This design was run with modified .lib files in place of the original ASAP7 PDK's. Gate delays, capacitances and power were changed (see the excerpt below), so these are not the results of the original ASAP7. The PDK's .lef, .gds and wire RC files are unchanged.

`config.mk`:
```
export PLATFORM = asap7
export DESIGN_NAME = io_uart_tx
export DESIGN_NICKNAME = d
export VERILOG_FILES = /design/src/rtl/io_uart_pkg.sv /design/src/rtl/io_fifo.sv /design/src/rtl/io_uart_tx.sv
export SDC_FILE = /design/constraint.sdc
export NUM_CORES = 1
export LEC_CHECK = 0
export CORE_UTILIZATION = 57
export CORNER = TC
export CTS_CLUSTER_SIZE = 40
export DETAILED_ROUTE_END_ITERATION = 6
export DONT_BUFFER_PORTS = 1
export MAX_ROUTING_LAYER = M5
export PLACE_DENSITY = 0.77
export REMOVE_ABC_BUFFERS = 1
export SYNTH_ARGS = -nofsm -noshare
export SYNTH_HDL_FRONTEND = slang
export SYNTH_SLANG_ARGS = --single-unit
export TC_NLDM_LIB_FILES = /design/modified/asap7sc7p5t_AO_RVT_TT_nldm_211120.lib /design/modified/asap7sc7p5t_INVBUF_RVT_TT_nldm_220122.lib /design/modified/asap7sc7p5t_OA_RVT_TT_nldm_211120.lib /design/modified/asap7sc7p5t_SIMPLE_RVT_TT_nldm_211120.lib /design/modified/asap7sc7p5t_SEQ_RVT_TT_nldm_220123.lib
```
`constraint.sdc`:
```
# times in ps, capacitances in fF
create_clock -name clk -period 550 [get_ports clk]
set_input_delay 110 -clock clk [delete_from_list [all_inputs] [get_ports clk]]
set_output_delay 110 -clock clk [all_outputs]
set_load 3 [all_outputs]
```
`src/rtl/io_uart_pkg.sv`:
```
// io_uart_pkg: register offsets, STAT/CTRL bit positions and FSM states for io_uart_tx
package io_uart_pkg;
   localparam logic [2:0] OFF_DATA = 3'd0;
   localparam logic [2:0] OFF_STAT = 3'd1;
   localparam logic [2:0] OFF_CTRL = 3'd2;
   localparam logic [2:0] OFF_DIVL = 3'd3;
   localparam logic [2:0] OFF_DIVH = 3'd4;
   localparam int STAT_FULL   = 0;
   localparam int STAT_EMPTY  = 1;
   localparam int STAT_BUSY   = 2;
   localparam int STAT_OVF    = 3;
   localparam int CTRL_EN     = 0;
   localparam int CTRL_IRQ_EN = 1;
   typedef enum logic [1:0] {ST_IDLE, ST_START, ST_DATA, ST_STOP} state_t;
endpackage

```
`src/rtl/io_fifo.sv`:
```
// io_fifo: synchronous FIFO; a push while full is taken only if a pop happens in the same cycle
// clk/reset (sync, active-low); push/wr_data write side; pop/rd_data read side (rd_data shows the head);
// full/empty status flags
module io_fifo #(
   parameter int WIDTH = 8,
   parameter int DEPTH = 4
) (
   input  logic             clk,
   input  logic             reset,
   input  logic             push,
   input  logic [WIDTH-1:0] wr_data,
   input  logic             pop,
   output logic [WIDTH-1:0] rd_data,
   output logic             full,
   output logic             empty
);
   localparam int AW = $clog2(DEPTH);
   logic [WIDTH-1:0] mem [DEPTH];
   logic [AW-1:0] wr_ptr, rd_ptr;
   logic [AW:0] count;
   logic do_push, do_pop;
   assign full    = count == (AW+1)'(DEPTH);
   assign empty   = count == '0;
   assign do_pop  = pop & ~empty;
   assign do_push = push & (~full | do_pop);
   assign rd_data = mem[rd_ptr];
   always_ff @(posedge clk)
      if (!reset) begin
         wr_ptr <= '0;
         rd_ptr <= '0;
         count  <= '0;
      end else begin
         if (do_push) wr_ptr <= wr_ptr + 1'b1;
         if (do_pop) rd_ptr <= rd_ptr + 1'b1;
         count <= count + (AW+1)'(do_push) - (AW+1)'(do_pop);
      end
   always_ff @(posedge clk)
      if (do_push) mem[wr_ptr] <= wr_data;
endmodule

```
`src/rtl/io_uart_tx.sv`:
```
// io_uart_tx: 8N1 UART transmitter on the 5-bit {bank, offset} I/O register bus
// clk, reset (sync, active-low); pause holds io_readdata; io_readaddr -> io_readdata (1-cycle registered read);
// io_writeaddr/io_writedata/io_write_en register writes; irq level interrupt when drained; tx serial out, idle high
module io_uart_tx
   import io_uart_pkg::*;
#(
   parameter logic [1:0]  BANK       = 2'd0,
   parameter int          FIFO_DEPTH = 4,
   parameter logic [15:0] DIV_RESET  = 16'd433
) (
   input  logic       clk,
   input  logic       reset,
   input  logic       pause,
   input  logic [4:0] io_readaddr,
   output logic [7:0] io_readdata,
   input  logic [4:0] io_writeaddr,
   input  logic [7:0] io_writedata,
   input  logic       io_write_en,
   output logic       irq,
   output logic       tx
);
   state_t state, state_n;
   logic enable, irq_en, overflow;
   logic [15:0] div, baud_cnt;
   logic [2:0] bit_cnt, woff;
   logic [7:0] shreg, head, rd_val;
   logic wr, push, pop, full, empty, tick;
   assign wr   = io_write_en && io_writeaddr[4:3] == BANK;
   assign woff = io_writeaddr[2:0];
   assign push = wr && woff == OFF_DATA;
   // baud_cnt counts down from the divisor latched at each bit start; zero marks the last clock of a bit
   assign tick = baud_cnt == '0;
   assign tx   = state == ST_START ? 1'b0 : state == ST_DATA ? shreg[0] : 1'b1;
   assign irq  = irq_en & empty & (state == ST_IDLE);
   io_fifo #(.WIDTH(8), .DEPTH(FIFO_DEPTH)) u_fifo (
      .clk(clk),
      .reset(reset),
      .push(push),
      .wr_data(io_writedata),
      .pop(pop),
      .rd_data(head),
      .full(full),
      .empty(empty)
   );
   always_comb begin
      state_n = state;
      pop = 1'b0;
      case (state)
         ST_IDLE:  if (enable && !empty) begin
            pop = 1'b1;
            state_n = ST_START;
         end
         ST_START: if (tick) state_n = ST_DATA;
         ST_DATA:  if (tick && bit_cnt == 3'd7) state_n = ST_STOP;
         ST_STOP:  if (tick) begin
            pop = enable & ~empty;
            state_n = pop ? ST_START : ST_IDLE;
         end
         default:  state_n = ST_IDLE;
      endcase
   end
   always_ff @(posedge clk)
      state <= !reset ? ST_IDLE : state_n;
   always_ff @(posedge clk)
      if (!reset) begin
         baud_cnt <= '0;
         bit_cnt  <= '0;
         shreg    <= '0;
      end else if (pop) begin
         shreg    <= head;
         baud_cnt <= div;
         bit_cnt  <= '0;
      end else if (state != ST_IDLE) begin
         baud_cnt <= tick ? div : baud_cnt - 1'b1;
         if (tick && state == ST_DATA) begin
            shreg   <= shreg >> 1;
            bit_cnt <= bit_cnt + 1'b1;
         end
      end
   always_ff @(posedge clk)
      if (!reset) begin
         enable   <= 1'b0;
         irq_en   <= 1'b0;
         div      <= DIV_RESET;
         overflow <= 1'b0;
      end else begin
         if (wr && woff == OFF_CTRL) begin
            enable <= io_writedata[CTRL_EN];
            irq_en <= io_writedata[CTRL_IRQ_EN];
         end
         if (wr && woff == OFF_DIVL) div[7:0] <= io_writedata;
         if (wr && woff == OFF_DIVH) div[15:8] <= io_writedata;
         if (wr && woff == OFF_STAT) overflow <= 1'b0;
         else if (push && full && !pop) overflow <= 1'b1;
      end
   always_comb begin
      rd_val = '0;
      if (io_readaddr[4:3] == BANK)
         case (io_readaddr[2:0])
            OFF_STAT: begin
               rd_val[STAT_FULL]  = full;
               rd_val[STAT_EMPTY] = empty;
               rd_val[STAT_BUSY]  = state != ST_IDLE;
               rd_val[STAT_OVF]   = overflow;
            end
            OFF_CTRL: begin
               rd_val[CTRL_EN]     = enable;
               rd_val[CTRL_IRQ_EN] = irq_en;
            end
            OFF_DIVL: rd_val = div[7:0];
            OFF_DIVH: rd_val = div[15:8];
            default:  rd_val = '0;
         endcase
   end
   always_ff @(posedge clk)
      if (!reset) io_readdata <= '0;
      else if (!pause) io_readdata <= rd_val;
endmodule

```
`asap7_excerpts/config.mk`:
```
# From asap7/config.mk (excerpt)
# A value set with ?= is a default, which the design's own settings replace.
export DONT_USE_CELLS          = *x1p*_ASAP7* *xp*_ASAP7*
export DONT_USE_CELLS          += SDF* ICG*
export IO_PLACER_H             ?= M4
export IO_PLACER_V             ?= M5
export PLACE_DENSITY ?= 0.60
export MIN_ROUTING_LAYER       ?= M2
export MIN_CLK_ROUTING_LAYER   ?= M4
export MAX_ROUTING_LAYER       ?= M7
```
`asap7_excerpts/tech.lef`:
```
# From asap7/lef/asap7_tech_1x_201209.lef (excerpt)
LAYER M1
  TYPE ROUTING ;
  DIRECTION VERTICAL ;
  PITCH 0.036 ;
  WIDTH 0.018 ;
END M1
LAYER M2
  TYPE ROUTING ;
  DIRECTION HORIZONTAL ;
  WIDTH 0.018 ;
  PITCH 0.045 0.036 ;
END M2
LAYER M3
  TYPE ROUTING ;
  DIRECTION VERTICAL ;
  PITCH 0.036 ;
  WIDTH 0.018 ;
END M3
LAYER M4
  TYPE ROUTING ;
  DIRECTION HORIZONTAL ;
  PITCH 0.048 ;
  WIDTH 0.024 ;
END M4
LAYER M5
  TYPE ROUTING ;
  DIRECTION VERTICAL ;
  PITCH 0.048 ;
  WIDTH 0.024 ;
END M5
LAYER M6
  TYPE ROUTING ;
  DIRECTION HORIZONTAL ;
  PITCH 0.064 ;
  WIDTH 0.032 ;
END M6
LAYER M7
  TYPE ROUTING ;
  DIRECTION VERTICAL ;
  PITCH 0.064 ;
  WIDTH 0.032 ;
  TYPE ROUTING ;
  DIRECTION VERTICAL ;
END M7
# From asap7/lef/asap7sc7p5t_28_R_1x_220121a.lef (excerpt)
SITE asap7sc7p5t
  CLASS CORE ;
  SIZE 0.054 BY 0.270 ;
END asap7sc7p5t
```
`asap7_excerpts/setRC.tcl`:
```
# From asap7/setRC.tcl (excerpt)
# Resistance in kohm and capacitance in fF, per um of wire. Final timing uses extracted values instead.
set_layer_rc -layer M2 -resistance 4.62311E-02 -capacitance 1.84542E-01
set_layer_rc -layer M3 -resistance 3.63251E-02 -capacitance 1.53955E-01
set_layer_rc -layer M4 -resistance 2.03083E-02 -capacitance 1.89434E-01
set_layer_rc -layer M5 -resistance 1.93005E-02 -capacitance 1.71593E-01
set_layer_rc -layer M6 -resistance 1.18619E-02 -capacitance 1.76146E-01
set_layer_rc -layer M7 -resistance 1.25311E-02 -capacitance 1.47030E-01
set_wire_rc -signal -resistance 3.23151E-02 -capacitance 1.73323E-01
set_wire_rc -clock -resistance 5.13971E-02 -capacitance 1.44549E-01
```
`asap7_excerpts/modified/cells.lib`:
```
/* Modified .lib (not the original ASAP7 values) */
/* Excerpt of the modified library that the flow read. Cells: for some kinds of gate, the type with
   the most instances after synthesis. Some cells of the worst setup path after layout are included.
   Delay tables are given for some arcs of that path, cut to the rows and columns near its slews and
   loads. Where several tables fit an arc's edges, the slowest sets its delay; tables that set no
   delay on this path are left out. Further tables are examples, with their first few index points
   only. All files have the units and conditions of the first. Everything else is left out. */
/* /design/modified/asap7sc7p5t_AO_RVT_TT_nldm_211120.lib (modified) */
library (asap7sc7p5t_AO_RVT_TT_nldm_211120) {
  delay_model : table_lookup;
  capacitive_load_unit (1,ff);
  leakage_power_unit : "1pW";
  time_unit : "1ps";
  voltage_unit : "1V";
  input_threshold_pct_fall : 50;
  input_threshold_pct_rise : 50;
  nom_voltage : 0.7;
  output_threshold_pct_fall : 50;
  output_threshold_pct_rise : 50;
  slew_lower_threshold_pct_fall : 10;
  slew_lower_threshold_pct_rise : 10;
  slew_upper_threshold_pct_fall : 90;
  slew_upper_threshold_pct_rise : 90;
  lu_table_template (delay_template_7x7_x1) {
    variable_1 : input_net_transition;
    variable_2 : total_output_net_capacitance;
  }
  cell (AO21x1_ASAP7_75t_R) {
    area : 0.08748;
    leakage_power () {
      value : 296.053;
    }
    pin (Y) {
      direction : output;
      function : "(A1 * A2) + (B)";
      max_capacitance : 46.08;
    }
    pin (A1) {
      direction : input;
      capacitance : 0.522663;
    }
    pin (A2) {
      direction : input;
      capacitance : 0.535819;
    }
    pin (B) {
      direction : input;
      capacitance : 0.536493;
    }
  }
  cell (AOI211x1_ASAP7_75t_R) {
    area : 0.17496;
    pin (Y) {
      direction : output;
      function : "(!A1 * !B * !C) + (!A2 * !B * !C)";
      max_capacitance : 46.08;
      timing () {
        related_pin : "A2";
        timing_sense : negative_unate;
        timing_type : combinational;
        cell_fall (delay_template_7x7_x1) {
          index_1 ("20, 40, 80");
          index_2 ("2.88, 5.76, 11.52");
          values ( \
            "36.3553, 54.8801, 92.0816", \
            "43.8468, 62.6152, 99.5084", \
            "57.3246, 77.9506, 114.814" \
          );
        }
      }
    }
    pin (A1) {
      direction : input;
      capacitance : 0.772071;
    }
    pin (A2) {
      direction : input;
      capacitance : 0.850755;
    }
    pin (B) {
      direction : input;
      capacitance : 0.827832;
    }
    pin (C) {
      direction : input;
      capacitance : 0.906339;
    }
  }
}
/* /design/modified/asap7sc7p5t_INVBUF_RVT_TT_nldm_220122.lib (modified) */
library (asap7sc7p5t_INVBUF_RVT_TT_nldm_211120) {
  lu_table_template (delay_template_7x7_x1) {
    variable_1 : input_net_transition;
    variable_2 : total_output_net_capacitance;
  }
  power_lut_template (power_template_7x7_x1) {
    variable_1 : input_transition_time;
    variable_2 : total_output_net_capacitance;
  }
  cell (BUFx2_ASAP7_75t_R) {
    area : 0.0729;
    leakage_power () {
      value : 386.086;
    }
    pin (Y) {
      direction : output;
      function : "A";
      max_capacitance : 92.16;
      internal_power () {
        related_pin : "A";
        rise_power (power_template_7x7_x1) {
          index_1 ("5, 10, 20");
          index_2 ("1.44, 2.88");
          values ( \
            "0.126869, 0.132936", \
            "0.124208, 0.129771", \
            "0.11867, 0.122221" \
          );
        }
      }
    }
    pin (A) {
      direction : input;
      capacitance : 0.427423;
    }
  }
  cell (BUFx3_ASAP7_75t_R) {
    area : 0.08748;
    pin (Y) {
      direction : output;
      function : "A";
      max_capacitance : 92.16;
      timing () {
        related_pin : "A";
        timing_sense : positive_unate;
        timing_type : combinational;
        cell_rise (delay_template_7x7_x1) {
          index_1 ("10, 20, 40");
          index_2 ("5.76, 11.52, 23.04");
          values ( \
            "27.7545, 36.9797, 54.9527", \
            "31.5444, 40.6706, 58.6501", \
            "37.8255, 47.0668, 65.0271" \
          );
        }
      }
    }
    pin (A) {
      direction : input;
      capacitance : 0.503672;
    }
  }
  cell (INVx1_ASAP7_75t_R) {
    area : 0.04374;
    leakage_power () {
      value : 86.4584;
    }
    pin (Y) {
      direction : output;
      function : "!A";
      max_capacitance : 46.08;
      timing () {
        related_pin : "A";
        timing_sense : negative_unate;
        timing_type : combinational;
        cell_rise (delay_template_7x7_x1) {
          index_1 ("5, 10");
          index_2 ("0.72, 1.44");
          values ( \
            "11.2587, 16.0412", \
            "14.18, 18.9339" \
          );
        }
      }
    }
    pin (A) {
      direction : input;
      capacitance : 0.452547;
    }
  }
}
/* /design/modified/asap7sc7p5t_OA_RVT_TT_nldm_211120.lib (modified) */
library (asap7sc7p5t_OA_RVT_TT_nldm_211120) {
  lu_table_template (delay_template_7x7_x1) {
    variable_1 : input_net_transition;
    variable_2 : total_output_net_capacitance;
  }
  power_lut_template (power_template_7x7_x1) {
    variable_1 : input_transition_time;
    variable_2 : total_output_net_capacitance;
  }
  cell (OA21x2_ASAP7_75t_R) {
    area : 0.10206;
    leakage_power () {
      value : 327.192;
    }
    pin (Y) {
      direction : output;
      function : "(A1 * B) + (A2 * B)";
      max_capacitance : 92.16;
      timing () {
        related_pin : "B";
        timing_sense : positive_unate;
        timing_type : combinational;
        when : "(A1 * !A2)";
        cell_fall (delay_template_7x7_x1) {
          index_1 ("20, 40, 80");
          index_2 ("1.44, 2.88");
          values ( \
            "22.5306, 25.5453", \
            "28.6784, 31.8078", \
            "37.1568, 40.5247" \
          );
        }
      }
      internal_power () {
        related_pin : "B";
        when : "(!A1 * A2)";
        rise_power (power_template_7x7_x1) {
          index_1 ("5, 10");
          index_2 ("1.44, 2.88, 5.76");
          values ( \
            "0.101263, 0.106156, 0.111121", \
            "0.0991041, 0.10385, 0.108942" \
          );
        }
      }
    }
    pin (A1) {
      direction : input;
      capacitance : 0.42156;
    }
    pin (A2) {
      direction : input;
      capacitance : 0.444517;
    }
    pin (B) {
      direction : input;
      capacitance : 0.435217;
    }
  }
}
/* /design/modified/asap7sc7p5t_SIMPLE_RVT_TT_nldm_211120.lib (modified) */
library (asap7sc7p5t_SIMPLE_RVT_TT_nldm_211120) {
  lu_table_template (delay_template_7x7_x1) {
    variable_1 : input_net_transition;
    variable_2 : total_output_net_capacitance;
  }
  cell (AND2x2_ASAP7_75t_R) {
    area : 0.08748;
    leakage_power () {
      value : 284.593;
    }
    pin (Y) {
      direction : output;
      function : "(A * B)";
      max_capacitance : 92.16;
    }
    pin (A) {
      direction : input;
      capacitance : 0.497826;
    }
    pin (B) {
      direction : input;
      capacitance : 0.542112;
    }
  }
  cell (AND5x1_ASAP7_75t_R) {
    area : 0.11664;
    pin (Y) {
      direction : output;
      function : "(A * B * C * D * E)";
      max_capacitance : 368.64;
      timing () {
        related_pin : "C";
        timing_sense : positive_unate;
        timing_type : combinational;
        cell_rise (delay_template_7x7_x1) {
          index_1 ("40, 80");
          index_2 ("5.76, 11.52, 23.04");
          values ( \
            "93.2893, 126.741, 191.598", \
            "102.159, 135.856, 200.788" \
          );
        }
      }
    }
    pin (A) {
      direction : input;
      capacitance : 0.530918;
    }
    pin (B) {
      direction : input;
      capacitance : 0.481692;
    }
    pin (C) {
      direction : input;
      capacitance : 0.480736;
    }
    pin (D) {
      direction : input;
      capacitance : 0.482218;
    }
    pin (E) {
      direction : input;
      capacitance : 0.520175;
    }
  }
  cell (FAx1_ASAP7_75t_R) {
    area : 0.20412;
    leakage_power () {
      value : 398.915;
    }
    pin (CON) {
      direction : output;
      function : "(!A * !B) + (!A * !CI) + (!B * !CI)";
      max_capacitance : 46.08;
      timing () {
        related_pin : "A";
        timing_sense : negative_unate;
        timing_type : combinational;
        cell_rise (delay_template_7x7_x1) {
          index_1 ("5, 10");
          index_2 ("0.72, 1.44, 2.88");
          values ( \
            "30.504, 39.4522, 57.2508", \
            "33.0449, 42.0785, 59.8553" \
          );
        }
      }
    }
    pin (SN) {
      direction : output;
      function : "(A * B * !CI) + (A * !B * CI) + (!A * B * CI) + (!A * !B * !CI)";
      max_capacitance : 46.08;
    }
    pin (A) {
      direction : input;
      capacitance : 1.8635;
    }
    pin (B) {
      direction : input;
      capacitance : 2.03664;
    }
    pin (CI) {
      direction : input;
      capacitance : 1.52435;
    }
  }
  cell (NAND2x1_ASAP7_75t_R) {
    area : 0.08748;
    leakage_power () {
      value : 205.28;
    }
    pin (Y) {
      direction : output;
      function : "(!A) + (!B)";
      max_capacitance : 46.08;
      timing () {
        related_pin : "A";
        timing_sense : negative_unate;
        timing_type : combinational;
        cell_rise (delay_template_7x7_x1) {
          index_1 ("5, 10");
          index_2 ("0.72, 1.44");
          values ( \
            "10.7922, 13.875", \
            "12.5762, 15.7602" \
          );
        }
      }
    }
    pin (A) {
      direction : input;
      capacitance : 0.851557;
    }
    pin (B) {
      direction : input;
      capacitance : 0.851685;
    }
  }
  cell (NOR2x1_ASAP7_75t_R) {
    area : 0.08748;
    leakage_power () {
      value : 170.691;
    }
    pin (Y) {
      direction : output;
      function : "(!A * !B)";
      max_capacitance : 46.08;
      timing () {
        related_pin : "A";
        timing_sense : negative_unate;
        timing_type : combinational;
        cell_rise (delay_template_7x7_x1) {
          index_1 ("5, 10");
          index_2 ("0.72, 1.44, 2.88");
          values ( \
            "10.4457, 13.6034, 19.8241", \
            "12.138, 15.3206, 21.5736" \
          );
        }
      }
    }
    pin (A) {
      direction : input;
      capacitance : 1.09148;
    }
    pin (B) {
      direction : input;
      capacitance : 1.10873;
    }
  }
  cell (OR4x1_ASAP7_75t_R) {
    area : 0.10206;
    leakage_power () {
      value : 116.363;
    }
    pin (Y) {
      direction : output;
      function : "(A) + (B) + (C) + (D)";
      max_capacitance : 46.08;
      timing () {
        related_pin : "B";
        timing_sense : positive_unate;
        timing_type : combinational;
        cell_fall (delay_template_7x7_x1) {
          index_1 ("40, 80, 160");
          index_2 ("0.72, 1.44");
          values ( \
            "66.6395, 73.0451", \
            "78.036, 84.7855", \
            "95.805, 102.832" \
          );
        }
      }
    }
    pin (A) {
      direction : input;
      capacitance : 0.459055;
    }
    pin (B) {
      direction : input;
      capacitance : 0.424928;
    }
    pin (C) {
      direction : input;
      capacitance : 0.421788;
    }
    pin (D) {
      direction : input;
      capacitance : 0.436769;
    }
  }
  cell (XNOR2x2_ASAP7_75t_R) {
    area : 0.16038;
    leakage_power () {
      value : 496.728;
    }
    pin (Y) {
      direction : output;
      function : "(A * B) + (!A * !B)";
      max_capacitance : 92.16;
      timing () {
        related_pin : "A";
        timing_sense : positive_unate;
        timing_type : combinational;
        when : "B";
        cell_rise (delay_template_7x7_x1) {
          index_1 ("5, 10");
          index_2 ("1.44, 2.88");
          values ( \
            "19.2159, 22.4589", \
            "20.2291, 23.4716" \
          );
        }
      }
    }
    pin (A) {
      direction : input;
      capacitance : 0.748944;
    }
    pin (B) {
      direction : input;
      capacitance : 0.724068;
    }
  }
}
/* /design/modified/asap7sc7p5t_SEQ_RVT_TT_nldm_220123.lib (modified) */
library (asap7sc7p5t_SEQ_RVT_TT_nldm_220123) {
  lu_table_template (delay_template_7x7) {
    variable_1 : input_net_transition;
    variable_2 : total_output_net_capacitance;
  }
  power_lut_template (passive_power_template_7x1) {
    variable_1 : input_transition_time;
  }
  cell (DFFHQNx1_ASAP7_75t_R) {
    area : 0.2916;
    leakage_power () {
      value : 459.474;
    }
    pin (QN) {
      direction : output;
      function : "IQN";
      max_capacitance : 46.08;
      timing () {
        related_pin : "CLK";
        timing_sense : non_unate;
        timing_type : rising_edge;
        cell_rise (delay_template_7x7) {
          index_1 ("20, 40");
          index_2 ("2.88, 5.76");
          values ( \
            "101.558, 122.45", \
            "110.05, 130.935" \
          );
        }
      }
    }
    pin (CLK) {
      direction : input;
      capacitance : 0.479483;
      internal_power () {
        when : "(!D * !QN)";
        fall_power (passive_power_template_7x1) {
          index_1 ("5, 10");
          values ( \
            "0.304134, 0.302315" \
          );
        }
      }
    }
    pin (D) {
      direction : input;
      capacitance : 0.56441;
    }
    ff (IQN,IQNN) {
      clocked_on : "CLK";
      next_state : "!D";
    }
  }
}
```
# results with the modified .lib
Use of the excerpt's cells after synthesis:

Cells by type
* DFFHQNx1: count 97, area of all instances 28.285 um^2
* BUFx2: count 83, area of all instances 6.051 um^2
* INVx1: count 79, area of all instances 3.455 um^2
* NAND2x1: count 60, area of all instances 5.249 um^2
* OA21x2: count 56, area of all instances 5.715 um^2
* OR4x1: count 34, area of all instances 3.470 um^2
* AO21x1: count 33, area of all instances 2.887 um^2
* AND2x2: count 16, area of all instances 1.400 um^2
* AND5x1: count 14, area of all instances 1.633 um^2
* BUFx3: count 8, area of all instances 0.700 um^2
* NOR2x1: count 8, area of all instances 0.700 um^2
* AOI211x1: count 7, area of all instances 1.225 um^2
* XNOR2x2: count 4, area of all instances 0.642 um^2
* FAx1: count 1, area of all instances 0.204 um^2
* types not in the excerpt (23): count 173, area of all instances 21.287 um^2
* total: count 673, area of all instances 82.902 um^2

Slew, load and delay along the final worst setup path:

With extracted wires. A load is pins plus wire; the timer also models wire resistance, so a delay can differ from the table's value at that load.

* kind: reg-to-reg
* clock arrival at the launching flip-flop: 76.7 ps

Arcs
* DFFHQNx1: pins CLK to QN, edge in and out rise to rise, input wire delay 0.0 ps, input transition 34.3 ps, load capacitance 3.33 fF, cell delay 110.8 ps, arrival at the output 187.5 ps
* AND5x2: pins D to Y, edge in and out rise to rise, input wire delay 0.1 ps, input transition 65.1 ps, load capacitance 5.84 fF, cell delay 84.8 ps, arrival at the output 272.5 ps
* AND5x1: pins C to Y, edge in and out rise to rise, input wire delay 0.7 ps, input transition 52.4 ps, load capacitance 1.29 fF, cell delay 70.0 ps, arrival at the output 343.2 ps
* BUFx3: pins A to Y, edge in and out rise to rise, input wire delay 0.1 ps, input transition 31.1 ps, load capacitance 9.25 fF, cell delay 39.6 ps, arrival at the output 382.8 ps
* AOI211x1: pins A2 to Y, edge in and out rise to fall, input wire delay 2.2 ps, input transition 39.4 ps, load capacitance 5.51 fF, cell delay 60.2 ps, arrival at the output 445.2 ps
* BUFx3: pins A to Y, edge in and out fall to fall, input wire delay 0.4 ps, input transition 93.5 ps, load capacitance 13.50 fF, cell delay 62.3 ps, arrival at the output 508.0 ps
* OR4x1: pins B to Y, edge in and out fall to fall, input wire delay 3.2 ps, input transition 47.0 ps, load capacitance 0.76 fF, cell delay 69.0 ps, arrival at the output 580.1 ps
* OA21x2: pins B to Y, edge in and out fall to fall, input wire delay 0.1 ps, input transition 23.6 ps, load capacitance 0.68 fF, cell delay 22.0 ps, arrival at the output 602.3 ps

* data arrival time: 602.4 ps
* required time: 625.6 ps
* setup slack: 23.2 ps

# results with the modified .lib
==> results.py <==
metrics = {
    "synth": {
        "netlist.top_cell.by_area": "DFFHQNx1",
        "synth.top_cells.by_area": "DFFHQNx1 (34%), BUFx2 (7.3%), OA21x2 (6.9%)",
        "synth_most_common_cell": "DFFHQNx1",
        "postSynthRegisterBits": 97,
        "synth_async_sr_flop_share_pct": 0,
        "ys_dominant_reg_cell": "DFFHQNx1",
        "ys_warn_count": 1,
        "synth.top_cells.by_count": "DFFHQNx1 (97), BUFx2 (83), INVx1 (79), NAND2x1 (60), OA21x2 (56)",
        "post_synth_inst_count": 673,
        "netlist_area_um2": 82.90,
        "syn-mean-instance-area_um2": 0.1232,
        "synth.distinct_cells": 37,
        "synth_largest_type_area_fraction_pct": 34.12,
        "yosysSeqAreaShare_pct": 34.12,
    },
    "worst_hold_path": {
        "hold_path_class": "primary input to register",
        "hold_path_startpoint": "pause",
        "hold_end": "io_readdata[0]",
        "hold_path_cell_cnt": 2,
    },
    "timing": {
        "fin_crit_sh_pct": 95.78,
        "setup_viol_count_final": 0,
        "max_slew_margin_pct": 40.58,
        "setup_total_negative_slack_ps": 0,
        "min_period_ps": 526.8,
        "timing_worst_slew_pin_value_ps": 190.2,
        "fin_worst_skew_ps": 5.433,
        "max_freq_mhz": 1898,
        "timing_max_transition_violations_final": 0,
        "hold_viol": 0,
        "grt_setup_unrepaired": "no",
    },
    "critical_path": {
        "reg2reg_slack_ps": 23,
        "crit_path_max_delay_cell_type": "DFFHQNx1",
        "critical_path_required_ps": 626,
        "worst_r2r_startpoint": "baud_cnt[3]",
        "cp-start-kind": "register",
        "crit_path_end_kind": "register",
        "worst-path-buf-inv": 2,
        "wp_data_arrival_ps": 602,
        "crit_path_max_incr_delay_ps": 111,
        "timing_worst_setup_path_type": "register to register",
        "timing.critical_path.mode_cell": "BUFx3",
        "worstPathCellList": "AND5x2 -> AND5x1 -> BUFx3 -> AOI211x1 -> BUFx3 -> OR4x1 -> OA21x2",
        "cp_top_family": "simple AND/OR/NAND/NOR gates",
        "r2r_cells": 7,
        "timing.rr.end": "u_fifo.mem[2][5]",
        "critical_path.max_fanout": 24,
    },
    "clocking": {
        "worst_skew_pair.late_latency_ps": 77,
        "path_clk_slew_ps": 35,
        "maximum_number_of_buffers_from_clock_root_to_sink": 2,
        "clock_sinks": 97,
        "cts.root.buffer_cell": "BUFx4",
        "tritoncts": "done",
        "post_cts_hold_buffer_count": 0,
        "cts_made_buffers": 9,
        "postCtsSetupBuffers": 0,
        "htree_levels": 3,
        "cts_repair_resize_count": 0,
    },
    "power": {
        "power.ir.vdd_worst_mv": 1.056,
        "static_leakage_nw": 162.0,
        "power_per_cell_area_nw_per_um2": 3289,
        "total_power_mw": 0.2630,
    },
    "routing": {
        "route.antenna.remaining_nets": 0,
        "wirelength_mm": 1.525,
        "detailedRoute.firstIterationViolations": 134,
        "wl_m3_um": 727,
        "drt_pre_antenna_iters": 4,
        "detail_route.wirelength.m2_um": 598,
        "vias_per_cell": 8.035,
        "detail_route.wl_per_cell_um": 2.226,
        "m4_length_um": 155,
        "detailroute.via_count": 5504,
        "post-route-drc-count": 0,
    },
    "placed_design": {
        "total_of_buffers_placed_on_input_and_output_ports": 0,
        "dpl_hpwl_mm": 1.069,
        "gpl.final_weighted_congestion": 0.5822,
        "place_area_um2": 77.67,
    },
    "floorplanning": {
        "fp.dieArea_um2": 197.7,
        "row_count": 44,
        "boundaryPins": 32,
        "placeableCoreArea_um2": 142.4,
        "dieHeight_um": 14.06,
        "starting_density_of_the_core_pct": 58.21,
        "dieWidth_um": 14.06,
    },
    "cells_and_area": {
        "fin_area_um2": 79.96,
        "nNetsFinal": 616,
        "multi_input_comb_area_um2": 41.79,
        "final.fill_count": 718,
        "area_delta_synth_final_pct": -3.553,
        "regArea_um2": 28.29,
        "diodes_inserted": 0,
        "layout-drive-gt1-share_pct": 30.99,
    },
    "global_routing": {
        "grt_start_max_net_pins": 57,
        "grt_overflow_total": 0,
        "grt_pass1_vias": 4928,
        "grt_first_pass_wirelength_mm": 2.443,
        "grtUsageTotal_pct": 12.43,
    },
    "job": {
        "cap_viol_max_count": 0,
    },
    "outcome": {
        "status": "finished, final reports clean",
    },
}
-- registers in the layout (all words and copies together) (netlist names), named ones only --
signal / count
irq_en: 1
u_fifo.mem: 32
u_fifo.rd_ptr: 2
overflow: 1
enable: 1
io_readdata: 8
state: 2
bit_cnt: 3
baud_cnt: 16
u_fifo.wr_ptr: 2
shreg: 8
u_fifo.count: 3
div: 16
-- worst max path at each step --
stage / start / end / slack [ps] / cells past startpoint
5_1_grt: baud_cnt[3] / u_fifo.mem[2][5] / 12 / 7
3_5_place_dp: baud_cnt[3] / u_fifo.count[2] / 35 / 9
6_report: baud_cnt[3] / u_fifo.mem[2][5] / 23 / 7
4_1_cts: baud_cnt[3] / u_fifo.mem[2][4] / 32 / 7
3_3_place_gp: baud_cnt[3] / u_fifo.count[2] / 42 / 9
2_1_floorplan: baud_cnt[0] / u_fifo.count[2] / -126 / 9
-- cell usage in the layout, fill, tap and decap left out, types with 4 or more instances in the layout --
master    netlist  layout
AND3x1         15      15
NOR2x1          8       8
OAI21x1         5       5
AND5x1         14      14
AOI221x1        8       8
AO33x2          5       5
OR4x1          34      34
OAI22x1         6       6
BUFx4           0       9
DFFHQNx1       97      97
OA21x2         56      56
OR2x2          11      11
AO21x1         33      33
AOI21x1         6       6
XNOR2x2         4       4
OR3x1          16      16
AND4x1         12      12
INVx1          79      79
NAND2x1        60      60
AND2x2         16      16
OA211x2        43      43
OA22x2          8       8
BUFx3           8      19
AOI211x1        7       7
-- logic make-up (layout without fill, tap and decap cells) --
group / after synthesis / in the layout / synth area share (%)
and+or+nand+nor: 193 / 193 / 22.28
AOI/OAI and AO/OA: 189 / 189 / 26.91
buffers and inverters: 188 / 112 / 15.48
DFF: 97 / 97 / 34.12
xor gates and xnor gates: 5 / 5 / 0.9673
adders and majority gates: 1 / 1 / 0.2462
-- through the flow --
stage / worst slack (ps) / instances / utilization, % / hold slack [ps]
finish: 23.24 / 685 / 56.14 / 27.12
global route: 11.54 / 685 / 56.14 / 21.69
CTS: 31.97 / 685 / 56.14 / 21.41
detailed placement: 34.84 / 670 / 54.54 / 94.92
global placement: 42.29 / 670 / 54.54 / 94.86
floorplan: -126.0 / 564 / - / 93.10
-- where the power goes --
part           internal (mW)  switching (mW)
sequential             0.114         0.00350
combinational        0.00966         0.00865
clock                 0.0548          0.0720
total                  0.179          0.0842
-- metal layers --
metal,vias to the layer above,share of wire [%],GRT usage (%)
M6,0,0,-
M4,41,10,2.327
M7,-,0,-
M5,0,3.0,2.724
M1,2150,-,-
M3,319,48,18.24
M2,2994,39,23.28
-- layout make-up --
cell class	instances	share of cell area (%)
well taps	88	3.209
inverters	79	4.322
repair buffers	18	1.969
flip-flops and latches	97	35.38
clock inverters	2	0.3282
clock buffers	13	2.535
multi-input cells	388	52.26
-- worst reg2reg max path, delay by kind of cell, from the launching register on --
| family | cells | stage delay (ps) |
|---|---|---|
| buffers and inverters | 2 | 102 |
| AND/OR/NAND/NOR | 3 | 228 |
| flip-flops | 1 | 111 |
| AO/OA/AOI/OAI | 2 | 85 |
Note: power is estimated with default switching activity, not from simulation.
